===== src/rtl/imm_decode_pkg.sv =====
// Shared types for the RV32I immediate decoder: format tag enum and base opcodes.
package imm_decode_pkg;

  typedef enum logic [2:0] {
    FMT_NONE = 3'd0,
    FMT_I    = 3'd1,
    FMT_S    = 3'd2,
    FMT_B    = 3'd3,
    FMT_U    = 3'd4,
    FMT_J    = 3'd5
  } imm_fmt_e;

  localparam logic [6:0] OPC_LUI    = 7'b0110111;
  localparam logic [6:0] OPC_AUIPC  = 7'b0010111;
  localparam logic [6:0] OPC_JAL    = 7'b1101111;
  localparam logic [6:0] OPC_JALR   = 7'b1100111;
  localparam logic [6:0] OPC_BRANCH = 7'b1100011;
  localparam logic [6:0] OPC_LOAD   = 7'b0000011;
  localparam logic [6:0] OPC_STORE  = 7'b0100011;
  localparam logic [6:0] OPC_OPIMM  = 7'b0010011;
  localparam logic [6:0] OPC_SYSTEM = 7'b1110011;

endpackage


===== src/rtl/imm_fmt_select.sv =====
// Maps the opcode to an immediate format tag and picks the matching immediate.
module imm_fmt_select
  import imm_decode_pkg::*;
(
  input  logic [6:0]  opcode,
  input  logic [31:0] i_imm,
  input  logic [31:0] s_imm,
  input  logic [31:0] b_imm,
  input  logic [31:0] u_imm,
  input  logic [31:0] j_imm,
  output logic [31:0] imm,
  output imm_fmt_e    fmt
);

  always_comb begin
    fmt = FMT_NONE;
    case (opcode)
      OPC_LUI, OPC_AUIPC:                        fmt = FMT_U;
      OPC_JAL:                                   fmt = FMT_J;
      OPC_BRANCH:                                fmt = FMT_B;
      OPC_STORE:                                 fmt = FMT_S;
      OPC_LOAD, OPC_OPIMM, OPC_JALR, OPC_SYSTEM: fmt = FMT_I;
      default:                                   fmt = FMT_NONE;
    endcase
  end

  // Opcodes without an immediate (e.g. OP) drive zero rather than a stale field.
  always_comb begin
    imm = 32'd0;
    case (fmt)
      FMT_I:   imm = i_imm;
      FMT_S:   imm = s_imm;
      FMT_B:   imm = b_imm;
      FMT_U:   imm = u_imm;
      FMT_J:   imm = j_imm;
      default: imm = 32'd0;
    endcase
  end

endmodule


===== src/rtl/inst_immediate_decode.sv =====
// RV32I immediate extraction for decode; all five immediates plus the opcode-selected one.
// Define IMM_DECODE_REG_EN to register every output (1-cycle latency, async active-low clear).
module inst_immediate_decode
  import imm_decode_pkg::*;
(
  input  logic        clk,
  input  logic        rst_n,
  input  logic [31:0] inst,
  output logic [31:0] I_immediate,
  output logic [31:0] S_immediate,
  output logic [31:0] B_immediate,
  output logic [31:0] U_immediate,
  output logic [31:0] J_immediate,
  output logic [31:0] imm,
  output logic [2:0]  imm_fmt
);

  logic [31:0] i_imm;
  logic [31:0] s_imm;
  logic [31:0] b_imm;
  logic [31:0] u_imm;
  logic [31:0] j_imm;
  logic [31:0] sel_imm;
  imm_fmt_e    sel_fmt;

  // Sign always comes from inst[31], independent of opcode.
  always_comb begin
    i_imm = {{21{inst[31]}}, inst[30:20]};
    s_imm = {{21{inst[31]}}, inst[30:25], inst[11:7]};
    b_imm = {{20{inst[31]}}, inst[7], inst[30:25], inst[11:8], 1'b0};
    u_imm = {inst[31:12], 12'b0};
    j_imm = {{12{inst[31]}}, inst[19:12], inst[20], inst[30:21], 1'b0};
  end

  imm_fmt_select u_fmt_select (
    .opcode (inst[6:0]),
    .i_imm  (i_imm),
    .s_imm  (s_imm),
    .b_imm  (b_imm),
    .u_imm  (u_imm),
    .j_imm  (j_imm),
    .imm    (sel_imm),
    .fmt    (sel_fmt)
  );

`ifdef IMM_DECODE_REG_EN
  logic [31:0] i_q;
  logic [31:0] s_q;
  logic [31:0] b_q;
  logic [31:0] u_q;
  logic [31:0] j_q;
  logic [31:0] imm_q;
  imm_fmt_e    fmt_q;

  always_ff @(posedge clk or negedge rst_n) begin
    if (!rst_n) begin
      i_q   <= 32'd0;
      s_q   <= 32'd0;
      b_q   <= 32'd0;
      u_q   <= 32'd0;
      j_q   <= 32'd0;
      imm_q <= 32'd0;
      fmt_q <= FMT_NONE;
    end else begin
      i_q   <= i_imm;
      s_q   <= s_imm;
      b_q   <= b_imm;
      u_q   <= u_imm;
      j_q   <= j_imm;
      imm_q <= sel_imm;
      fmt_q <= sel_fmt;
    end
  end

  assign I_immediate = i_q;
  assign S_immediate = s_q;
  assign B_immediate = b_q;
  assign U_immediate = u_q;
  assign J_immediate = j_q;
  assign imm         = imm_q;
  assign imm_fmt     = fmt_q;
`else
  // Combinational build: clock and reset are intentionally unconsumed.
  logic unused_clk_rst;
  assign unused_clk_rst = clk ^ rst_n;

  assign I_immediate = i_imm;
  assign S_immediate = s_imm;
  assign B_immediate = b_imm;
  assign U_immediate = u_imm;
  assign J_immediate = j_imm;
  assign imm         = sel_imm;
  assign imm_fmt     = sel_fmt;
`endif

endmodule


===== config.mk =====
export PLATFORM = ihp-sg13g2
export DESIGN_NAME = inst_immediate_decode
export DESIGN_NICKNAME = d
export VERILOG_FILES = /design/src/rtl/imm_decode_pkg.sv /design/src/rtl/imm_fmt_select.sv /design/src/rtl/inst_immediate_decode.sv
export SDC_FILE = /design/constraint.sdc
export NUM_CORES = 1
export LEC_CHECK = 0
export ABC_AREA = 1
export BUFFER_PORTS_ARGS = -buffer_cell sg13g2_buf_2
export CAP_MARGIN = 10
export CORE_UTILIZATION = 34
export DETAILED_ROUTE_END_ITERATION = 6
export PLACE_DENSITY_LB_ADDON = 0.2
export SYNTH_ARGS = -nofsm -noshare
export SYNTH_HDL_FRONTEND = slang
export SYNTH_SLANG_ARGS = --single-unit

===== constraint.sdc =====
create_clock -name vclk -period 2
set_input_delay 0.2 -clock vclk [all_inputs]
set_output_delay 0.2 -clock vclk [all_outputs]
set_load 0.02 [all_outputs]

==> impl_metrics.tcl, run 1 <==
set metrics [dict create \
    switching_share_pct 63.6 \
    routed_wl_mm 8.29 \
    tapCellCount 0 \
    fill_cells 388 \
    power_density_nw_per_um2 103 \
    fin_crit_sh_pct 71.2 \
    seq_power_w 0 \
    cp_num_buf_inv 4 \
    drtIter0Drc 64 \
    start_util_pct 35.0 \
    drc_errors 0 \
    grt_pass1_vias 1392 \
    slew_viol_final 0 \
    antenna_found_initial 0 \
    grt_max_degree 9 \
    whs_path_depth 2 \
    yosys.cell_count.top_type "buf_1" \
    synthTopCellsByArea "buf_1, nand2_1, nand2_2, o21ai_1, inv_1" \
    rows 20 \
    dieArea_sq_um 12600 \
    vias 1362 \
    post-route-min-period_ns 1.42 \
    grt_usage_pct 8.03 \
    overflow 0 \
    clock.fmax_ghz 0.702 \
    placed_cells 344 \
    syn_area_sq_um 2030 \
    min_to "B_immediate[3]" \
    p_sw_w 0.000193 \
    max_stage_delay_ns 0.18 \
    detailedPlacementHpwl_mm 7.66 \
    yosys_warnings 0 \
    wl_per_cell_microns 24.1 \
    critPathSlowestCell "buf_1" \
    antenna_cells 0 \
    fin_nets 380 \
    synth-seq-area-share_pct 0 \
    hold_class "in2out" \
    ys_types 19 \
    setup_viol 0 \
    netlist.area_leader.share_pct 57.4 \
    drv_cap 0 \
    routed_via_density 3.96 \
    clkbuf_count 0 \
    wl_metal3_mm 3.95 \
    worst_pin_slew_ns 0.162 \
    tns_ns 0 \
    timing_hold_violations_final 0 \
    synth_cells 266 \
    drv_fanout 0 \
    drive_gt1_share_pct 67.2 \
    cts_hold_buf 0 \
    arrival_ns 1.22 \
    total_power_w 0.000304 \
    startpoint "inst[5]" \
    status "finished, final reports clean" \
    leakage_nw 199 \
    wl_metal4_microns 10 \
    largestPowerGroup "combinational cells" \
    die_y_microns 112 \
    dieWidth_microns 112 \
    seq_cells 0 \
    synth_common_cells "buf_1, nand2_1, inv_1" \
    path_cells "buf_2 > nor2b_2 > nand2_2 > inv_2 > nand3_1 > nand3_1 > nand2_2 > buf_1 > nand2_1 > buf_2" \
    ff_latch_area_sq_um 0 \
    drtAntennaViolNets 0 \
    slew_headroom_pct 93.6 \
    power_frac_comb_pct 100.0 \
    synth_top_area_cell "buf_1" \
    rsz0062_at_grt "false" \
    path_delay_family "simple AND/OR/NAND/NOR gates" \
    cts_setup_buffers 0 \
    port_buffers 213 \
    critPathRequiredTime_ns 1.80 \
    timing.hold.ws_ns 0.554 \
    num_io_pins 229 \
    intPower_w 0.000110 \
    start_kind "input port" \
    gp_congestion 0.604 \
    endpoint_kind "output port" \
    critPathKind "in2out" \
    avgSynthCellArea_sq_um 7.65 \
    pg_comb_w 0.000304 \
    worstHoldStart "inst[10]" \
    cts_resized 0 \
    instances_no_fill 344 \
    metal2_length_mm 4.33 \
    grt_pass1_wl_mm 11.2 \
    ir_worst_vdd_uv 1060 \
    coreArea_sq_um 5810 \
    first_pass_iters 3 \
    path_max_fanout 6 \
    power_frac_seq_pct 0 \
    syn_to_final_growth_pct 45.7 \
]
## metal layers
layer   GRT usage (%)  part of all wire [%]  vias to the layer above
Metal1              -                     -                      774
Metal2           19.2                    52                      584
Metal3           13.6                    48                        4
Metal4              0                  0.12                        0
Metal5              0                     0                        -
## worst max path at each step
stage                     cells after the start  slack [ns]      end
after global routing                         10        0.46  imm[21]
after floorplan                               7        0.91  imm[12]
after CTS                                    10        0.56  imm[21]
after detailed placement                     10        0.56  imm[21]
after global placement                       10        0.58  imm[21]
final                                        10        0.58  imm[21]
## power by group through the flow
stage	Sequential, W	Combinational, W	Clock [W]
2_1_floorplan	0	0.000198	0
3_3_place_gp	0	0.000304	0
3_5_place_dp	0	0.000306	0
4_1_cts	0	0.000306	0
5_1_grt	0	0.000324	0
## placed cells by master (no fill, tap or decap), drive strengths merged
cell / n
nor2: 7
tielo: 14
nand2: 40
nand3: 3
nor2b: 8
nand2b: 2
nor3: 1
o21ai: 14
inv: 23
or2: 1
buf: 228
a21oi: 2
and2: 1
## cell families (layout without fill, tap and decap cells)
| group | count (synthesis) | after routing | share of synthesized area [%] |
|---|---|---|---|
| buffers and inverters | 186 | 251 | 65.6 |
| other | 1 | 14 | 0.357 |
| AOI/OAI and AO/OA | 16 | 16 | 7.14 |
| and+or+nand+nor | 63 | 63 | 26.9 |
## stage by stage
| stage | util, % | setup slack, ns | area, sq um |
|---|---|---|---|
| 2_1_floorplan | - | 0.907 | 2130 |
| 3_3_place_gp | 51.0 | 0.577 | 2960 |
| 3_5_place_dp | 51.0 | 0.561 | 2960 |
| 4_1_cts | 51.0 | 0.557 | 2960 |
| 5_1_grt | 51.0 | 0.462 | 2960 |
| 6_report | 51.0 | 0.576 | 2960 |
## layout make-up
class	instances	area, sq um	share of cell area (%)
inverters	23	127	4.29
multi-input cells	79	693	23.4
tie cells	14	102	3.43
repair buffers	228	2040	68.9
(Power assumes the default switching activity.)
==> run 2: changes to the inputs <==
- ABC_AREA: 1 -> 0
- CORE_UTILIZATION: 34 -> 33
- clock period: 2 -> 1.5 ns (I/O delays scaled with it)
==> run 2 against run 1 <==
  * Sequential share of layout area stayed put
  * Synthesized area up 14%
  * Power up 40%
  * First-iteration DRC count decreased by 34%
  * Final cell count fell by 3.2%
  * Critical path depth fell by 3
  * Core utilization shrank 3.5 points
  * Non-clock buffer count is 5 higher
  * Combinational power increased by 40%
  * Worst hold slack lost 0.10 ns
  * Critical path type unchanged
  * Largest power group unchanged
==> impl_metrics.tcl, run 2 <==
set metrics [dict create \
    place_area_sq_um 3150 \
    drtAntennaViolNets 0 \
    fin_nets 369 \
    first_pass_iters 4 \
    num_io_pins 229 \
    leakage_nw 239 \
    antenna_cells 0 \
    start_util_pct 35.0 \
    avgSynthCellArea_sq_um 9.06 \
    synthTopCellsByArea "buf_1, a21o_1, buf_8, and2_1, a21oi_2" \
    synth_common_cells "buf_1, a21o_1, and2_1" \
    placed_cells 333 \
    grt_pass1_wl_mm 12.0 \
    rows 21 \
    fin_crit_sh_pct 85.8 \
    power_frac_seq_pct 0 \
    seq_cells 0 \
    port_buffers 213 \
    synth-xor-area-share_pct 0 \
    tapCellCount 0 \
    synth-seq-area-share_pct 0 \
    hold_class "in2out" \
    wl_metal4_microns 13 \
    synthMuxAreaShare_pct 0.861 \
    tns_ns 0 \
    start_kind "input port" \
    overflow 0 \
    routed_via_density 4.17 \
    metal2_length_mm 5.27 \
    drc_errors 0 \
    rsz0062_at_grt "false" \
    cts_setup_buffers 0 \
    largestPowerGroup "combinational cells" \
    pg_comb_w 0.000426 \
    final_cell_mix "buf_2, a21o_1, buf_1, tielo, and2_1" \
    syn_to_final_growth_pct 35.8 \
    ff_latch_area_sq_um 0 \
    drv_cap 0 \
    grt_max_degree 9 \
    power_frac_comb_pct 100.0 \
    slew_headroom_pct 88.3 \
    fin_util_pct 47.5 \
    arrival_ns 1.14 \
    seq_power_w 0 \
    switching_share_pct 63.4 \
    wl_per_cell_microns 27.0 \
    layout_commonest_cell "buf_2" \
    vias 1388 \
    intPower_w 0.000156 \
    endpoint_kind "output port" \
    timing_hold_violations_final 0 \
    drive_gt1_share_pct 68.5 \
    netlist.area_leader.share_pct 50.1 \
    critPathKind "in2out" \
    slew_viol_final 0 \
    power_density_nw_per_um2 135 \
    yosys.cell_count.top_type "buf_1" \
    status "finished, final reports clean" \
    yosys_warnings 0 \
    postLayoutCellArea_sq_um 3150 \
    dieWidth_microns 119 \
    ys_types 27 \
    drv_fanout 0 \
    synth_simple_gate_area_share_pct 20.5 \
    die_y_microns 119 \
    critPathRequiredTime_ns 1.35 \
    gp_congestion 0.551 \
    wl_metal3_mm 3.72 \
    antenna_found_initial 0 \
    path_max_fanout 8 \
    synth_comb_area_leader "buffers and inverters" \
    synth_compound_area_share_pct 20.0 \
    syn_area_sq_um 2320 \
    dieArea_sq_um 14100 \
    p_sw_w 0.000270 \
    drtIter0Drc 42 \
    post-route-min-period_ns 1.29 \
    synth_top_area_cell "buf_1" \
    clkbuf_count 0 \
    instances_no_fill 333 \
    ir_worst_vdd_uv 1760 \
    grt_pass1_vias 1449 \
    coreArea_sq_um 6630 \
    post-place-ws_ns 0.207 \
    routed_wl_mm 9.00 \
    setup_viol 0 \
    grt_usage_pct 7.67 \
    cts_hold_buf 0 \
    cts_resized 0 \
    clock.fmax_ghz 0.777 \
    worst_pin_slew_ns 0.293 \
    detailedPlacementHpwl_mm 8.16 \
    setup_ws_ns 0.213 \
    synth_cells 256 \
]
run 2: changes by cell type after synthesis, moves of 9 or more:
cell / previous run / this run
a21o_1: 0 / 24
and2_1: 1 / 12
inv_1: 22 / 1
nand2_1: 25 / 5
nand2_2: 15 / 1
o21ai_1: 14 / 5
run 2: routing by layer:
layer	track usage, %	up-vias	part of all wire [%]
Metal1	-	801	-
Metal2	20.4	581	59
Metal3	11.4	6	41
Metal4	0	0	0.14
Metal5	0	-	0
run 2: power groups by stage:
stage | Clock (W) | Sequential (W) | Combinational, W
after global routing | 0 | 0 | 0.000453
after CTS | 0 | 0 | 0.000428
after detailed placement | 0 | 0 | 0.000427
after global placement | 0 | 0 | 0.000427
after floorplan | 0 | 0 | 0.000293
run 2: per-stage QoR:
step,total power [W],hold WS (ns)
6_report,0.000426,0.454
5_1_grt,0.000453,0.463
4_1_cts,0.000428,0.457
3_5_place_dp,0.000427,0.457
3_3_place_gp,0.000427,0.455
2_1_floorplan,0.000293,0.391
run 2: cell families (layout without fill, tap and decap cells):
group	Yosys count	after routing
mux	1	1
buf+inv	170	234
simple gates	46	46
compound gates	38	38
other cells	1	14
run 2: worst paths after layout:
check  startpoint        endpoint  slack (ns)  depth (start not counted)
min       inst[8]  S_immediate[1]        0.45                          2
max       inst[0]         imm[27]        0.21                          7
run 2: layout make-up:
type / count / area (sq um)
Tie cell: 14 / 102
Timing Repair Buffer: 233 / 2080
Multi-Input combinational cell: 85 / 960
Inverter: 1 / 5.44
Fill cell: 458 / 3480
run 2: worst max-delay path, cell delays in order:
cell and delay [ns]:
buf_2 0.07, nand2_2 0.12, nor2_1 0.18, and3_1 0.21, buf_1 0.17, a21o_1 0.14
buf_2 0.10
==> run 3: changes to the inputs <==
- CORE_UTILIZATION: 33 -> 42
- SYNTH_HIERARCHICAL: unset -> 1
==> run 3 against run 2 <==
  * Final cell count up 47%
  * Worst setup slack worse by 0.059 ns
  * Synthesized cell count rose by 44%
  * Via count rose by 74%
  * Combinational power rose by 27%
  * Core utilization grew 6.7 points
  * Synthesized area is 68% higher
  * Worst hold slack gained 0.010 ns
  * Critical path type unchanged
  * Critical endpoint is now imm[29]
  * Highest routed layer unchanged
==> impl_metrics.tcl, run 3 <==
set metrics [dict create \
    start_kind "input port" \
    seq_cells 0 \
    yosys_warnings 2 \
    intPower_w 0.000212 \
    p_sw_w 0.000330 \
    drtIter0Drc 97 \
    antenna_found_initial 0 \
    critPathKind "in2out" \
    tapCellCount 0 \
    pg_comb_w 0.000542 \
    largestPowerGroup "combinational cells" \
    routed_via_density 4.94 \
    power_density_nw_per_um2 111 \
    arrival_ns 1.20 \
    wl_per_cell_microns 24.3 \
    drv_fanout 0 \
    path_delay_family "simple AND/OR/NAND/NOR gates" \
    crit_top_cell "buf_2" \
    drtAntennaViolNets 0 \
    routed_wl_mm 11.9 \
    drive_gt1_share_pct 45.9 \
    synthTopCellsByArea "buf_1, mux2_1, and4_1, a221oi_1, o21ai_1" \
    critPathSlowestCell "and4_1" \
    power_frac_comb_pct 100.0 \
    hold_class "in2out" \
    synth-seq-area-share_pct 0 \
    power_frac_seq_pct 0 \
    netlist.area_leader.share_pct 30.8 \
    grt_pass1_vias 2450 \
    critPathRequiredTime_ns 1.35 \
    yosys.cell_count.top_type "buf_1" \
    post-route-min-period_ns 1.35 \
    instances_no_fill 490 \
    fill_cells 571 \
    slew_viol_final 0 \
    drc_errors 0 \
    dieWidth_microns 131 \
    path_cells "buf_2 > nor2b_2 > and4_1 > buf_1 > a221oi_1 > o21ai_1 > buf_2" \
    overflow 0 \
    antenna_cells 0 \
    path_max_fanout 7 \
    timing_hold_violations_final 0 \
    ys_types 23 \
    worstHoldStart "inst[11]" \
    synth_top_area_cell "buf_1" \
    setup_viol 0 \
    placed_cells 490 \
    coreArea_sq_um 9030 \
    rsz0062_at_grt "false" \
    multiInputGateArea_sq_um 2000 \
    die_y_microns 131 \
    path_depth 7 \
    worst_pin_slew_ns 0.227 \
    clkbuf_count 0 \
    startpoint "inst[5]" \
    setup_ws_ns 0.153 \
    first_pass_iters 4 \
    final_cell_mix "buf_2, buf_1, and4_1, o21ai_1" \
    grt_pass1_wl_mm 17.4 \
    whs_path_depth 2 \
    switching_share_pct 60.9 \
    dieArea_sq_um 17200 \
    drv_cap 0 \
    fin_nets 526 \
    ir_worst_vdd_uv 791 \
    ff_latch_area_sq_um 0 \
    post-place-ws_ns 0.151 \
    status "finished, final reports clean" \
    tns_ns 0 \
    synth_cells 368 \
    cts_setup_buffers 0 \
    synth_common_cells "buf_1, and4_1, o21ai_1" \
    num_io_pins 229 \
    start_util_pct 43.0 \
    cp_num_buf_inv 3 \
    grt_usage_pct 8.63 \
    grt_max_degree 9 \
    leakage_nw 288 \
    syn_to_final_growth_pct 26.0 \
    fin_crit_sh_pct 89.8 \
    port_buffers 213 \
    avgSynthCellArea_sq_um 10.6 \
    detailedPlacementHpwl_mm 10.5 \
    syn_area_sq_um 3880 \
    cts_resized 0 \
    slew_headroom_pct 91.0 \
    clock.fmax_ghz 0.743 \
    seq_power_w 0 \
    cts_hold_buf 0 \
    max_stage_delay_ns 0.34 \
    rows 25 \
    vias 2422 \
    layout_commonest_cell "buf_2" \
    endpoint_kind "output port" \
    gp_congestion 0.619 \
]
[run 3: area by class of cell]
type               count  share of cell area (%)
inverters             32                    3.56
multi-input cells    147                    40.8
tie cells             28                    4.15
repair buffers       283                    51.4
[run 3: routing by layer]
metal	wire [microns]	vias to the layer above	track usage, %	share of wire (%)
Metal1	-	1341	-	-
Metal2	5990	1059	20.6	50
Metal3	5840	22	14.6	49
Metal4	79	0	0	0.66
Metal5	0	-	0	0
[run 3: path summary, 6_finish.rpt]
| kind | slack, ns | to |
|---|---|---|
| setup / recovery | 0.15 | imm[29] |
| hold / removal | 0.46 | S_immediate[4] |
[run 3: cells by family (layout without fill, tap and decap cells)]
family          count (synthesis)  after routing  synth area share [%]
compound gates                 68             68                  20.4
xor+xnor                        1              1                 0.374
buf+inv                       220            315                  48.3
mux                            32             32                  14.9
other cells                     1             28                 0.187
simple gates                   46             46                  15.7
[run 3: per-stage QoR]
step	area [sq um]	hold WS [ns]	utilization [%]	power (W)
after CTS	4900	0.467	54.2	0.000544
final	4900	0.465	54.2	0.000542
after global placement	4900	0.465	54.2	0.000537
after floorplan	4080	0.391	-	0.000360
after global routing	4900	0.472	54.2	0.000583
after detailed placement	4900	0.467	54.2	0.000543
[run 3: power by group through the flow]
| stage | combinational [W] | sequential, W | clock [W] |
|---|---|---|---|
| 5_1_grt | 0.000583 | 0 | 0 |
| 3_3_place_gp | 0.000537 | 0 | 0 |
| 2_1_floorplan | 0.000360 | 0 | 0 |
| 3_5_place_dp | 0.000543 | 0 | 0 |
| 4_1_cts | 0.000544 | 0 | 0 |
